<file path="src/rtl/lc3b_types.sv">
// Shared LC-3b datapath types plus the stage-buffer defaults.
package lc3b_types;

   typedef logic [15:0] lc3b_word;

   localparam int LC3B_STAGE_DEPTH_DEFAULT = 2;

   typedef logic [$clog2(LC3B_STAGE_DEPTH_DEFAULT+1)-1:0] lc3b_stage_count;

   // Control bundle carried between pipeline stages alongside the datapath.
   typedef struct packed {
      logic [3:0] opcode;
      logic       ld_reg;
      logic       ld_cc;
      logic       mem_read;
      logic       mem_write;
      logic [2:0] dest_reg;
      logic [1:0] alu_op;
   } lc3b_control_word;

endpackage

</file>
<file path="src/rtl/lc3b_stage_ptr.sv">
// Wrapping FIFO pointer: advances on i_inc, returns to zero on i_clear.
module lc3b_stage_ptr #(
   parameter int DEPTH = 2
) (
   input  logic                     clk,
   input  logic                     reset_n,
   input  logic                     i_inc,
   input  logic                     i_clear,
   output logic [$clog2(DEPTH)-1:0] o_ptr
);

   localparam int AW = $clog2(DEPTH);

   logic [AW-1:0] r_ptr;

   always_ff @(posedge clk or negedge reset_n) begin
      if (!reset_n) begin
         r_ptr <= '0;
      end else if (i_clear) begin
         r_ptr <= '0;
      end else if (i_inc) begin
         r_ptr <= (r_ptr == AW'(DEPTH - 1)) ? '0 : r_ptr + AW'(1);
      end
   end

   assign o_ptr = r_ptr;

endmodule

</file>
<file path="src/rtl/lc3b_stage_buffer.sv">
// Valid/ready FIFO between LC-3b pipeline stages.
// Optional zero-latency pass-through when empty: define LC3B_STAGE_BYPASS_EN.
module lc3b_stage_buffer
   import lc3b_types::*;
#(
   parameter int WIDTH = $bits(lc3b_word),
   parameter int DEPTH = LC3B_STAGE_DEPTH_DEFAULT
) (
   input  logic                       clk,
   input  logic                       reset_n,
   input  logic                       flush,
   input  logic                       in_valid,
   output logic                       in_ready,
   input  logic [WIDTH-1:0]           in_data,
   output logic                       out_valid,
   input  logic                       out_ready,
   output logic [WIDTH-1:0]           out_data,
   output logic [$clog2(DEPTH+1)-1:0] count,
   output logic                       full,
   output logic                       empty
);

   localparam int AW = $clog2(DEPTH);
   localparam int CW = $clog2(DEPTH + 1);

   logic [WIDTH-1:0] r_mem [DEPTH];
   logic [CW-1:0]    r_count;
   logic [AW-1:0]    w_wr_ptr;
   logic [AW-1:0]    w_rd_ptr;
   logic             w_push;
   logic             w_pop;
   logic             w_pass;
   logic             w_wr;
   logic             w_rd;

   assign count = r_count;
   assign full  = (r_count == CW'(DEPTH));
   assign empty = (r_count == '0);

   // in_ready never looks at out_ready, so a full buffer cannot refill on the pop cycle.
   assign in_ready = reset_n && !full && !flush;

`ifdef LC3B_STAGE_BYPASS_EN
   assign out_valid = reset_n && !flush && (!empty || in_valid);
   assign out_data  = !out_valid ? '0 : (empty ? in_data : r_mem[w_rd_ptr]);
   assign w_pass    = empty && w_push && out_ready;
`else
   assign out_valid = reset_n && !flush && !empty;
   assign out_data  = out_valid ? r_mem[w_rd_ptr] : '0;
   assign w_pass    = 1'b0;
`endif

   assign w_push = in_valid && in_ready;
   assign w_pop  = out_valid && out_ready;
   assign w_wr   = w_push && !w_pass;
   assign w_rd   = w_pop && !empty;

   lc3b_stage_ptr #(.DEPTH(DEPTH)) u_wr_ptr (
      .clk     (clk),
      .reset_n (reset_n),
      .i_inc   (w_wr),
      .i_clear (flush),
      .o_ptr   (w_wr_ptr)
   );

   lc3b_stage_ptr #(.DEPTH(DEPTH)) u_rd_ptr (
      .clk     (clk),
      .reset_n (reset_n),
      .i_inc   (w_rd),
      .i_clear (flush),
      .o_ptr   (w_rd_ptr)
   );

   always_ff @(posedge clk or negedge reset_n) begin
      if (!reset_n) begin
         r_count <= '0;
      end else if (flush) begin
         r_count <= '0;
      end else begin
         case ({w_wr, w_rd})
            2'b10:   r_count <= r_count + CW'(1);
            2'b01:   r_count <= r_count - CW'(1);
            default: r_count <= r_count;
         endcase
      end
   end

   // Payload storage carries no reset; validity is tracked by r_count alone.
   always_ff @(posedge clk) begin
      if (w_wr) begin
         r_mem[w_wr_ptr] <= in_data;
      end
   end

endmodule

</file>
<file path="config.mk">
export PLATFORM = ihp-sg13g2
export DESIGN_NAME = lc3b_stage_buffer
export DESIGN_NICKNAME = d
export VERILOG_FILES = /design/src/rtl/lc3b_types.sv /design/src/rtl/lc3b_stage_ptr.sv /design/src/rtl/lc3b_stage_buffer.sv
export SDC_FILE = /design/constraint.sdc
export NUM_CORES = 1
export LEC_CHECK = 0
export BUFFER_PORTS_ARGS = -buffer_cell sg13g2_buf_2
export CORE_MARGIN = 20
export CORE_UTILIZATION = 55
export CTS_BUF_LIST = sg13g2_buf_2 sg13g2_buf_4 sg13g2_buf_8
export DETAILED_ROUTE_END_ITERATION = 10
export GPL_TIMING_DRIVEN = 0
export PLACE_DENSITY = 0.83
export SYNTH_ARGS = -nofsm -noshare
export SYNTH_HDL_FRONTEND = slang
export SYNTH_SLANG_ARGS = --single-unit
export TNS_END_PERCENT = 1
</file>
<file path="constraint.sdc">
create_clock -name clk -period 1.45 [get_ports clk]
set_clock_uncertainty 0.1 [all_clocks]
set_input_delay 0.29 -clock clk [delete_from_list [all_inputs] [get_ports clk]]
set_output_delay 0.29 -clock clk [all_outputs]
set_load 0.05 [all_outputs]
</file>
=== Yosys cells after proc, flatten, opt, wreduce, memory -nomap -nowiden ===
Memories as Yosys holds them, arrays and structs flattened.
Index checks and enable logic that the tools add are counted.

* Bits in registers: 4
* Memory bits (writable): 32
* Output and inout bits: 22
* Logic and storage cells: 36
* Memories: 1

* $add $sub $neg: 4
* Equal/unequal tests: 3
* Mux-type cells: 11
* Reduce and logical (&&, ||, !) cells: 14

{| class="wikitable"
|+ Memory list
! name !! depth !! width !! rd ports !! clocked after memory_dff !! wr ports !! line !! source
|-
| r_mem || 2 || 16 || 1 || 0 || 1 || lc3b_stage_buffer.sv:26 || <nowiki>logic [WIDTH-1:0] r_mem [DEPTH];</nowiki>
|}

{| class="wikitable"
|+ Operators with widths
! operator !! number
|-
| 16-bit two-way mux || 1
|-
| 1-bit two-way mux || 8
|-
| 1-bit logical AND || 7
|-
| 2-bit equality test, second input constant || 2
|-
| 2-bit one-hot mux with 2 select lines || 1
|-
| 2-bit nonzero test || 2
|-
| 1-bit zero test || 3
|-
| 3-bit nonzero test || 1
|-
| 1-bit adder, second input constant || 2
|-
| 2-bit by 1-bit adder with 2-bit output, second input constant || 1
|-
| 2-bit by 1-bit equality test with 1-bit output, second input constant || 1
|-
| 2-bit zero test || 1
|-
| 2-bit two-way mux || 1
|-
| 2-bit by 1-bit subtractor with 2-bit output, second input constant || 1
|}

=== Depth between registers and ports, before layout ===
Gate-level depths: netlist (run 1).

* Depth in word-level cells: 8
* Mapped depth: 5
* Mapped depth without buffers: 4

=== By module ===
A second synthesis (run 1) with hierarchy kept.

* Cell total of the unflattened synthesis: 156
* Area total of the unflattened synthesis: 3,231.4 um^2

{| class="wikitable"
|+ Modules (own cells, without submodules)
! module !! times used !! cells an instance !! area an instance (um^2) !! sequential area each (um^2)
|-
| lc3b_stage_buffer || 1 || 150 || 3,089.9 || 1,665.6
|-
| lc3b_stage_ptr || 2 || 3 || 70.8 || 49.0
|}

=== Worst setup path before layout (run 1) ===
No wires, ideal clock.

* Kind: register to output
* From: register r_count[1], in the netlist count[1]
* To: output port out_data[0]
* Arrival: 1.387 ns
* Slack: -0.327 ns
* Stages on the path, launching flop included: 6
* Buffers on the path: 2
* Cells stage by stage: dfrbpq_1 nor2_1 nand2b_1 buf_1 buf_1 nor2_1

* Longest elaborated chain between the ends: 4

{| class="wikitable"
|+ Ends and longest elaborated chain
! item !! line !! source
|-
| start: declaration || lc3b_stage_buffer.sv:27 || <nowiki>logic [CW-1:0] r_count;</nowiki>
|-
| start signal: assignment || lc3b_stage_buffer.sv:81 || <nowiki>2'b10: r_count <= r_count + CW'(1);</nowiki>
|-
| start signal: assignment || lc3b_stage_buffer.sv:82 || <nowiki>2'b01: r_count <= r_count - CW'(1);</nowiki>
|-
| start signal: assignment || lc3b_stage_buffer.sv:83 || <nowiki>default: r_count <= r_count;</nowiki>
|-
| 2-bit zero test || lc3b_stage_buffer.sv:38 || <nowiki>assign empty = (r_count == '0);</nowiki>
|-
| named net empty || lc3b_stage_buffer.sv:20 || <nowiki>output logic empty</nowiki>
|-
| 1-bit zero test || lc3b_stage_buffer.sv:48 || <nowiki>assign out_valid = reset_n && !flush && !empty;</nowiki>
|-
| 1-bit logical AND || lc3b_stage_buffer.sv:48 ||
|-
| 16-bit two-way mux || lc3b_stage_buffer.sv:49 || <nowiki>assign out_data = out_valid ? r_mem[w_rd_ptr] : '0;</nowiki>
|-
| end: declaration || lc3b_stage_buffer.sv:17 || <nowiki>output logic [WIDTH-1:0] out_data,</nowiki>
|}

The timed path passes the listed nets, and every way through them passes these cells.

=== Worst setup path after layout (run 1) ===
* From: input port reset_n
* To: output port out_data[7]

* Longest elaborated chain between the ends: 3

{| class="wikitable"
|+ Ends and longest elaborated chain
! item !! line !! source
|-
| start: declaration || lc3b_stage_buffer.sv:10 || <nowiki>input logic reset_n,</nowiki>
|-
| 1-bit logical AND (2 in a row) || lc3b_stage_buffer.sv:48 ||
|-
| 16-bit two-way mux || lc3b_stage_buffer.sv:49 ||
|}

No other way between the ends.

==> results of run 1 <==
-- metal layers --
layer | vias to the layer above | share of wire, %
Metal4 | 0 | 2.3
Metal3 | 15 | 39
Metal1 | 731 | -
Metal2 | 618 | 59
Metal5 | - | 0
-- power groups by stage --
stage	logic (mW)	clock network [mW]	registers (mW)
floorplan	0.283	0	1.71
global route	0.439	0.559	1.74
finish	0.407	0.513	1.72
detailed placement	0.365	0	1.74
global placement	0.347	0	1.72
CTS	0.393	0.523	1.72
-- logic make-up after synthesis --
kind of cell	share of synthesized area, %
compound gates	7.21
xor+xnor	0.461
buf+inv	3.58
flops	56.1
mux	18.9
other cells	0.231
simple gates	13.6
-- worst register-to-register path: stages (launching register included) --
cell	delay, ps
dfrbpq_2	230
nand2b_2	130
nand3_1	130
nor3_2	180
buf_1	240
mux2_2	230
-- cell usage in the layout (no fill, tap or decap) --
cell type  count
a21o_1         2
a21oi_1       18
a22oi_1        1
and2_1         1
and4_1         1
buf_1          9
buf_16         1
buf_2         33
buf_4         21
buf_8         14
dfrbpq_1      33
dfrbpq_2       3
inv_1          7
inv_2          1
mux2_1        25
mux2_2         7
nand2_1        1
nand2b_1       2
nand2b_2       1
nand3_1        2
nand3b_1       2
nand4_1        1
nor2_1         8
nor2_2        10
nor2b_1       17
nor2b_2        1
nor3_2         1
o21ai_1        3
tiehi         32
xor2_1         1
-- worst min-delay path by stage --
stage,to,slack (ps)
after detailed placement,r_mem[0][7],210
after global routing,u_wr_ptr.o_ptr,110
after CTS,count[1],140
after floorplan,r_mem[0][10],200
after global placement,r_mem[0][13],210
final,u_wr_ptr.o_ptr,120
-- stage by stage --
stage | util (%) | hold WS (ps) | total power, mW | std cells | cell area [um2]
3_5_place_dp | 71.1 | 208 | 2.10 | 235 | 3850
2_1_floorplan | - | 197 | 1.99 | 186 | 3410
4_1_cts | 78.8 | 136 | 2.64 | 253 | 4270
5_1_grt | 81.2 | 106 | 2.74 | 259 | 4390
3_3_place_gp | 70.1 | 206 | 2.07 | 228 | 3800
6_report | 81.2 | 122 | 2.64 | 259 | 4390
-- area by class of cell --
class | count | share of cell area, %
sequential | 36 | 40.3
inverter | 4 | 0.537
timing repair buffer | 58 | 17.4
tie | 32 | 5.28
clock buffer | 12 | 3.59
buffer | 8 | 2.77
clock inverter | 4 | 0.495
multi-input combinational | 105 | 29.6
-- sequential cells by signal, indices dropped and copies added (netlist names) --
register,cells
r_mem,32
count,2
u_rd_ptr.o_ptr,1
u_wr_ptr.o_ptr,1
-- timing repair --
| item | CTS | global route |
|---|---|---|
| setup buffers | 2 | 7 |
| resized for setup | 38 | 14 |
| pin swaps | 1 | 7 |
| setup endpoints to repair | 33 | 32 |
| cloned | 0 | 0 |
==> results_dict.tcl, run 1 <==
set metrics [dict create \
    report.final.slew_viol_count 0 \
    grt_util_metal4_pct 0.282 \
    cp.required_ps 1060 \
    antenna_cells 0 \
    nNetsFinal 275 \
    pwr-share-seq_pct 65.2 \
    rsz0062_at_grt "yes" \
    grt_overflow_total 0 \
    p_switching_mw 0.487 \
    grt_max_degree 9 \
    crit_path_max_fanout 8 \
    hold_viol 0 \
    avgViaCountPerCell 5.27 \
    die_x_um 116 \
    crit_start "reset_n" \
    gp_congestion 0.541 \
    ctsHoldBuffers 0 \
    grt_pass1_wl_um 10100 \
    cts_buffers 9 \
    critical_path_depth 9 \
    max-vdd-ir-drop_mv 2.30 \
    wl_metal3_um 2550 \
    path_clk_slew_ps 50 \
    slowest_stage "nor2b_2" \
    wl_metal2_um 3830 \
    start_util_pct 58.1 \
    synth_area_leaders "dfrbpq_1 56%, mux2_1 14%, a21oi_1 5.2%" \
    cap_violations 0 \
    cts.path.max_buffers 2 \
    path_cells "buf_8 > buf_8 > nor2b_2 > nand2b_1 > buf_8 > buf_8 > buf_16 > nor2_2 > buf_8" \
    firstDrtPassIters 4 \
    r2r_cells 5 \
    clk-insertion-delay-late_ps 230 \
    syn_area_um2 3150 \
    internal-power_mw 2.16 \
    grt_busiest_layer "Metal2" \
    setup_ws_ps 19.6 \
    switching_share_pct 18.4 \
    cp_top_family "buffers and inverters" \
    cts_tree "done" \
    synth-seq-cells 36 \
    nWellTaps 0 \
    track_usage_pct 6.89 \
    synth_top_area_share_pct 56.1 \
    buffer_ports.inserted 42 \
    outcome "finished, final reports clean" \
    use_metal3_pct 9.62 \
    dpl_worst_slack_ps -525 \
    std_cell_rows 19 \
    boundaryPins 43 \
    drt-wirelength-per-cell_um 25.2 \
    arrival_ps 1040 \
    start_kind "primary input" \
    cts_root_buffer "buf_4" \
    chipHeight_um 116 \
    clock_sinks 36 \
    drcViolationCount 0 \
    drv_fanout 0 \
    yosysWarningCount 1 \
    critPathBufInv 6 \
    critical_path_class "primary input to primary output" \
    max_stage_delay_ps 110 \
    initialDrtViolationCount 38 \
    synth-seq-area-share_pct 56.1 \
    worst_slew_pin_slew_ps 215 \
    syn-instance-count 155 \
    die-area_um2 13400 \
    r2r_start "count[0]" \
    leakagePower_nw 104 \
    cts_max_level 3 \
    post-synth-top-area-cell "dfrbpq_1" \
    synthFlopType "dfrbpq_1" \
    r2r_setup_slack_ps 90 \
    slew_headroom_pct 91.4 \
    min_period_ps 1430 \
    routed_wl_um 6540 \
    antenna_found_initial 0 \
    synth_cell_types 25 \
    p_per_area_nw_per_um2 601 \
    fp.coreArea_um2 5410 \
    critPathMostFrequentCell "buf_8" \
    clock.fmax_ghz 0.699 \
    synth.avg_cell_area_um2 20.3 \
    yosys.cell_count.top_type "dfrbpq_1" \
    ant_nets 0 \
    cp-endpoint "out_data[7]" \
    vias 1364 \
    multi_input_area_um2 1300 \
    area_delta_synth_final_pct 39.7 \
    fin_setup_tns_ps 0 \
    dp_hpwl_um 4770 \
    p_clk_share_pct 19.4 \
    ff_latch_area_um2 1770 \
    finalSetupViolCount 0 \
    fillers 195 \
    timing.rr.end "r_mem[0][2]" \
    period_share_pct 98.6 \
    grt_pass1_vias 1465 \
    cp-end-kind "primary output" \
    drive_above_1_share_pct 35.9 \
    metal4_length_um 151 \
    power.share.combinational_pct 15.4 \
    use_metal2_pct 18.9 \
    hold_class "primary input to async pin" \
    synth_common_cells "36 x dfrbpq_1, 25 x mux2_1, 18 x a21oi_1, 18 x nor2_1, 18 x nor2b_1" \
]
No activity file was read; power rests on OpenSTA's default activity.
==> run 2, diff against run 1 <==
- ABC_AREA: not set -> 1
- PLACE_DENSITY: 0.83 -> 0.82
==> run 2 against run 1 <==
Maximum frequency increased by 0.76%. First-iteration DRC count increased by 71%. Worst setup slack better by 11 ps. Clock-buffer cell count unchanged. Global-route usage rose by 0.24 points. Largest cell class unchanged. Largest power group unchanged.
==> results_dict.tcl, run 2 <==
set metrics [dict create \
    outcome "finished, final reports clean" \
    start_util_pct 58.8 \
    nNetsFinal 334 \
    cts_root_buffer "buf_4" \
    worst_slew_pin_slew_ps 200 \
    arrival_ps 1030 \
    max-vdd-ir-drop_mv 9.76 \
    report.final.slew_viol_count 0 \
    layout_commonest_cell "nand2_1" \
    final_util_pct 81.3 \
    drcViolationCount 0 \
    drive_above_1_share_pct 30.2 \
    synth_area_leaders "dfrbpq_1 55%, nand2_1 16%, o21ai_1 9.3%" \
    routed_wl_um 6770 \
    synth-seq-cells 36 \
    drv_fanout 0 \
    path_clk_slew_ps 50 \
    dp_hpwl_um 4890 \
    area_delta_synth_final_pct 38.2 \
    internal-power_mw 2.46 \
    boundaryPins 43 \
    firstDrtPassIters 4 \
    grt_overflow_total 0 \
    pwr-share-seq_pct 61.2 \
    antenna_found_initial 0 \
    initialDrtViolationCount 65 \
    avgViaCountPerCell 4.92 \
    r2r_setup_slack_ps 90 \
    timing.rr.end "r_mem[0][4]" \
    min_period_ps 1420 \
    r2r_start "count[0]" \
    period_share_pct 97.9 \
    setup_ws_ps 30.4 \
    slew_headroom_pct 92.0 \
    p_switching_mw 0.823 \
    gp_congestion 0.496 \
    cts_buffers 9 \
    clock_sinks 36 \
    chipHeight_um 117 \
    largest-register "r_mem" \
    cts_max_level 3 \
    critical_path_class "primary input to primary output" \
    die_x_um 117 \
    post_dp_cell_area_um2 3970 \
    hold_class "primary input to register" \
    synth-seq-area-share_pct 54.7 \
    synth_top_area_share_pct 54.7 \
    cts_tree "done" \
    fp.coreArea_um2 5480 \
    start_kind "primary input" \
    clock.fmax_ghz 0.704 \
    r2r_cells 10 \
    synth_cell_types 20 \
    cp-endpoint "out_data[13]" \
    ant_nets 0 \
    syn_area_um2 3220 \
    final_area_um2 4450 \
    clk-insertion-delay-late_ps 220 \
    finalSetupViolCount 0 \
    yosysWarningCount 1 \
    cap_violations 0 \
    cp.required_ps 1060 \
    std_cell_rows 19 \
    cts.path.max_buffers 2 \
    dpl_worst_slack_ps -231 \
    buffer_ports.inserted 42 \
    leakagePower_nw 97.2 \
    power.share.combinational_pct 23.2 \
    post-synth-top-area-cell "dfrbpq_1" \
    cp-end-kind "primary output" \
    synth.avg_cell_area_um2 15.1 \
    grt_max_degree 9 \
    layout_common_cells "71 x nand2_1, 37 x buf_2, 33 x o21ai_1, 33 x dfrbpq_1, 32 x tiehi" \
    synth_common_cells "73 x nand2_1, 36 x dfrbpq_1, 33 x o21ai_1" \
    syn-instance-count 214 \
    antenna_cells 0 \
    p_per_area_nw_per_um2 736 \
    vias 1566 \
    largest_register_ffs 32 \
    track_usage_pct 7.13 \
    synthFlopType "dfrbpq_1" \
    yosys.cell_count.top_type "nand2_1" \
    grt_pass1_wl_um 10600 \
    switching_share_pct 25.1 \
    dpl.cell_count 297 \
    rsz0062_at_grt "yes" \
    crit_start "reset_n" \
    hold_viol 0 \
    ctsHoldBuffers 0 \
    die-area_um2 13600 \
    p_clk_share_pct 15.7 \
    nWellTaps 0 \
    grt_pass1_vias 1634 \
    crit_path_max_fanout 8 \
    drt-wirelength-per-cell_um 21.3 \
    layout.cells.non_filler 318 \
]
[run 2: changes by cell type after synthesis, sizes merged, moves of 2 or more]
cell and change:
inv +20, buf +2, o21ai +30, a21o -2
nand3b -2, nand3 +4, nand2 +74, nor2b -17
mux2 -32, nor2 -12
[run 2: layout make-up]
class                      count  area [um2]
tie                           32         232
clock inverter                 4        21.8
fill                         233        1030
buffer                        11         200
multi-input combinational    142        1230
sequential                    36        1770
inverter                      24         147
timing repair buffer          57         693
clock buffer                  12         158
[run 2: layer usage]
layer / global-route usage, % / wire (um)
Metal2: 20.2 / 4020
Metal3: 9.70 / 2570
Metal4: 0 / 184
Metal5: 0 / 0
[run 2: power groups by stage]
stage / clock (mW) / combinational, mW / sequential [mW]
3_3_place_gp: 0 / 0.634 / 2.01
2_1_floorplan: 0 / 0.465 / 2.01
5_1_grt: 0.560 / 0.838 / 2.03
3_5_place_dp: 0 / 0.662 / 2.02
4_1_cts: 0.520 / 0.731 / 2.00
6_report: 0.514 / 0.760 / 2.01
[run 2: worst min path at each step]
stage               slack, ps      endpoint  cells past startpoint    startpoint
finish                    150   r_mem[1][4]                      3    in_data[4]
global route              140   r_mem[1][4]                      3    in_data[4]
CTS                       150   r_mem[1][4]                      3    in_data[4]
detailed placement        180   r_mem[0][0]                      2   r_mem[0][0]
global placement          180   r_mem[1][9]                      2   r_mem[1][9]
floorplan                 170  r_mem[0][13]                      2  r_mem[0][13]
[run 2: kinds of logic after synthesis]
group	after synthesis	synth area share (%)
AOI/OAI and AO/OA	50	14.1
xor gates and xnor gates	1	0.450
buffers and inverters	35	8.95
DFF	36	54.7
other	1	0.225
and+or+nand+nor	91	21.6
[run 2: per-stage QoR]
| step | power, mW | hold WS (ps) | setup TNS [ps] |
|---|---|---|---|
| 2_1_floorplan | 2.48 | 167 | -1050 |
| 3_3_place_gp | 2.64 | 178 | -158 |
| 3_5_place_dp | 2.68 | 181 | -2180 |
| 4_1_cts | 3.25 | 151 | 0 |
| 5_1_grt | 3.43 | 140 | -187 |
| 6_report | 3.28 | 154 | 0 |
[run 2: worst max-delay path, stage by stage]
cell	delay [ps]
buf_2	110
nand2_2	100
nor2_2	90
inv_4	70
buf_8	90
buf_8	90
a21oi_2	80
buf_8	110
[run 2: repair_timing]
| item | CTS | global route |
|---|---|---|
| setup buffers | 2 | 3 |
| resized for setup | 38 | 6 |
| pin swaps | 1 | 3 |
| setup endpoints to repair | 13 | 27 |
==> run 3, diff against run 2 <==
- CAP_MARGIN: not set -> 20
- REMOVE_ABC_BUFFERS: not set -> 1
==> run 3 against run 2 <==
Worst hold slack improved by 3.2 ps. Worst setup slack improved by 34 ps. Via count increased by 2.2%. First-iteration DRC count decreased by 1.5%. Core utilization decreased by 0.76 points. Sequential power about the same. Power decreased by 1.5%. Critical endpoint is now out_data[1]. Largest cell class unchanged. Largest power group unchanged.
==> results_dict.tcl, run 3 (same netlist as run 2, synthesis figures left out) <==
set metrics [dict create \
    cts_tree "done" \
    whs_ps 158 \
    drcViolationCount 0 \
    avgViaCountPerCell 5.11 \
    topRoutingLayerUsed "Metal5" \
    gp_congestion 0.494 \
    drive_above_1_share_pct 28.1 \
    p_per_area_nw_per_um2 733 \
    cts_root_buffer "buf_4" \
    post_dp_cell_area_um2 3800 \
    metal4_length_um 242 \
    grt_overflow_total 0 \
    boundaryPins 43 \
    slew_headroom_pct 92.8 \
    cts.path.max_buffers 2 \
    worst_slew_pin_slew_ps 180 \
    dpl_worst_slack_ps -265 \
    start_kind "primary input" \
    critPathBufInv 5 \
    arrival_ps 1000 \
    r2r_setup_slack_ps 90 \
    grt_pass1_wl_um 10000 \
    crit_path_max_fanout 8 \
    die-area_um2 13600 \
    antenna_found_initial 0 \
    fp.coreArea_um2 5480 \
    max-vdd-ir-drop_mv 10.2 \
    cp.required_ps 1060 \
    die_x_um 117 \
    clk-insertion-delay-late_ps 220 \
    start_util_pct 58.8 \
    finalSetupViolCount 0 \
    cap_violations 0 \
    report.final.slew_viol_count 0 \
    nWellTaps 0 \
    vias 1600 \
    dpl.cell_count 293 \
    layout.cells.non_filler 313 \
    slowest_stage "buf_2" \
    wl_metal3_um 2630 \
    drt-wirelength-per-cell_um 21.2 \
    buffer_ports.inserted 42 \
    hold_class "primary input to register" \
    chipHeight_um 117 \
    dp_hpwl_um 4760 \
    critical_path_class "primary input to primary output" \
    area_delta_synth_final_pct 36.9 \
    min_period_ps 1390 \
    track_usage_pct 6.84 \
    final_area_um2 4410 \
    hold_viol 0 \
    critPathMostFrequentCell "buf_8" \
    std_cell_rows 19 \
    path_cells "buf_2 > nand2_2 > nor2_2 > inv_2 > buf_8 > buf_16 > a21oi_2 > buf_8" \
    drv_fanout 0 \
    wl_metal2_um 3750 \
    cp_top_family "buffers and inverters" \
    outcome "finished, final reports clean" \
    initialDrtViolationCount 64 \
    ant_nets 0 \
    leakagePower_nw 102 \
    cts_buffers 9 \
    clock.fmax_ghz 0.721 \
    largest-register "r_mem" \
    grt_max_degree 9 \
    grt_pass1_vias 1579 \
    power_mw 3.23 \
    antenna_cells 0 \
    cp-end-kind "primary output" \
    layout_commonest_cell "nand2_1" \
    nNetsFinal 332 \
    max_stage_delay_ps 110 \
    firstDrtPassIters 4 \
    path_clk_slew_ps 40 \
    period_share_pct 95.6 \
    largest_register_ffs 32 \
    fin_setup_tns_ps 0 \
    routed_wl_um 6650 \
    setup_ws_ps 64.0 \
    final_util_pct 80.5 \
    cts_max_level 3 \
    clock_sinks 36 \
    layout_common_cells "72 x nand2_1, 33 x o21ai_1, 33 x buf_2, 33 x dfrbpq_1, 32 x tiehi" \
]
run 3: cell count changes in the layout (fill, tap and decap cells not counted):
cell	before	now
a21oi_1	6	4
nand2_2	4	3
a21oi_2	11	13
buf_16	0	1
buf_1	10	14
buf_4	15	9
nand2_1	71	72
buf_2	37	33
run 3: path summary, 6_finish.rpt:
check	startpoint	endpoint	cells past startpoint
setup / recovery	reset_n	out_data[1]	8
hold / removal	in_data[8]	r_mem[0][8]	3
setup reg to reg	count[0]	r_mem[1][0]	10
hold reg to reg	r_mem[0][8]	r_mem[0][8]	2
max in group asynchronous	reset_n	u_rd_ptr.o_ptr	1
min in group asynchronous	reset_n	count[0]	1
run 3: timing repair:
| action | 4_1_cts | 5_1_grt |
|---|---|---|
| setup endpoints to repair | 25 | 35 |
| pin swaps | 1 | 3 |
| gates resized for setup | 55 | 16 |
| setup buffers | 2 | 6 |
| cloned | 0 | 0 |
| hold buffers | 0 | 0 |
run 3: layout make-up:
class	count	area, um2
inverter	24	147
timing repair buffer	66	871
fill	230	1070
clock buffer	9	131
multi-input combinational	142	1240
tie	32	232
sequential	36	1770
clock inverter	4	21.8
run 3: report_power, final:
group / internal, mW / total (mW) / switching, mW
clock: 0.235 / 0.462 / 0.226
combinational: 0.312 / 0.767 / 0.454
sequential: 1.87 / 2.00 / 0.131
total: 2.42 / 3.23 / 0.812
run 3: worst min-delay path, stage by stage:
cell     delay, ps
buf_2           60
inv_1           40
o21ai_1         60
run 3: per-layer routing:
layer | track usage [%] | vias up
Metal5 | 0 | -
Metal3 | 9.24 | 31
Metal2 | 19.5 | 698
Metal1 | - | 868
Metal4 | 0 | 3
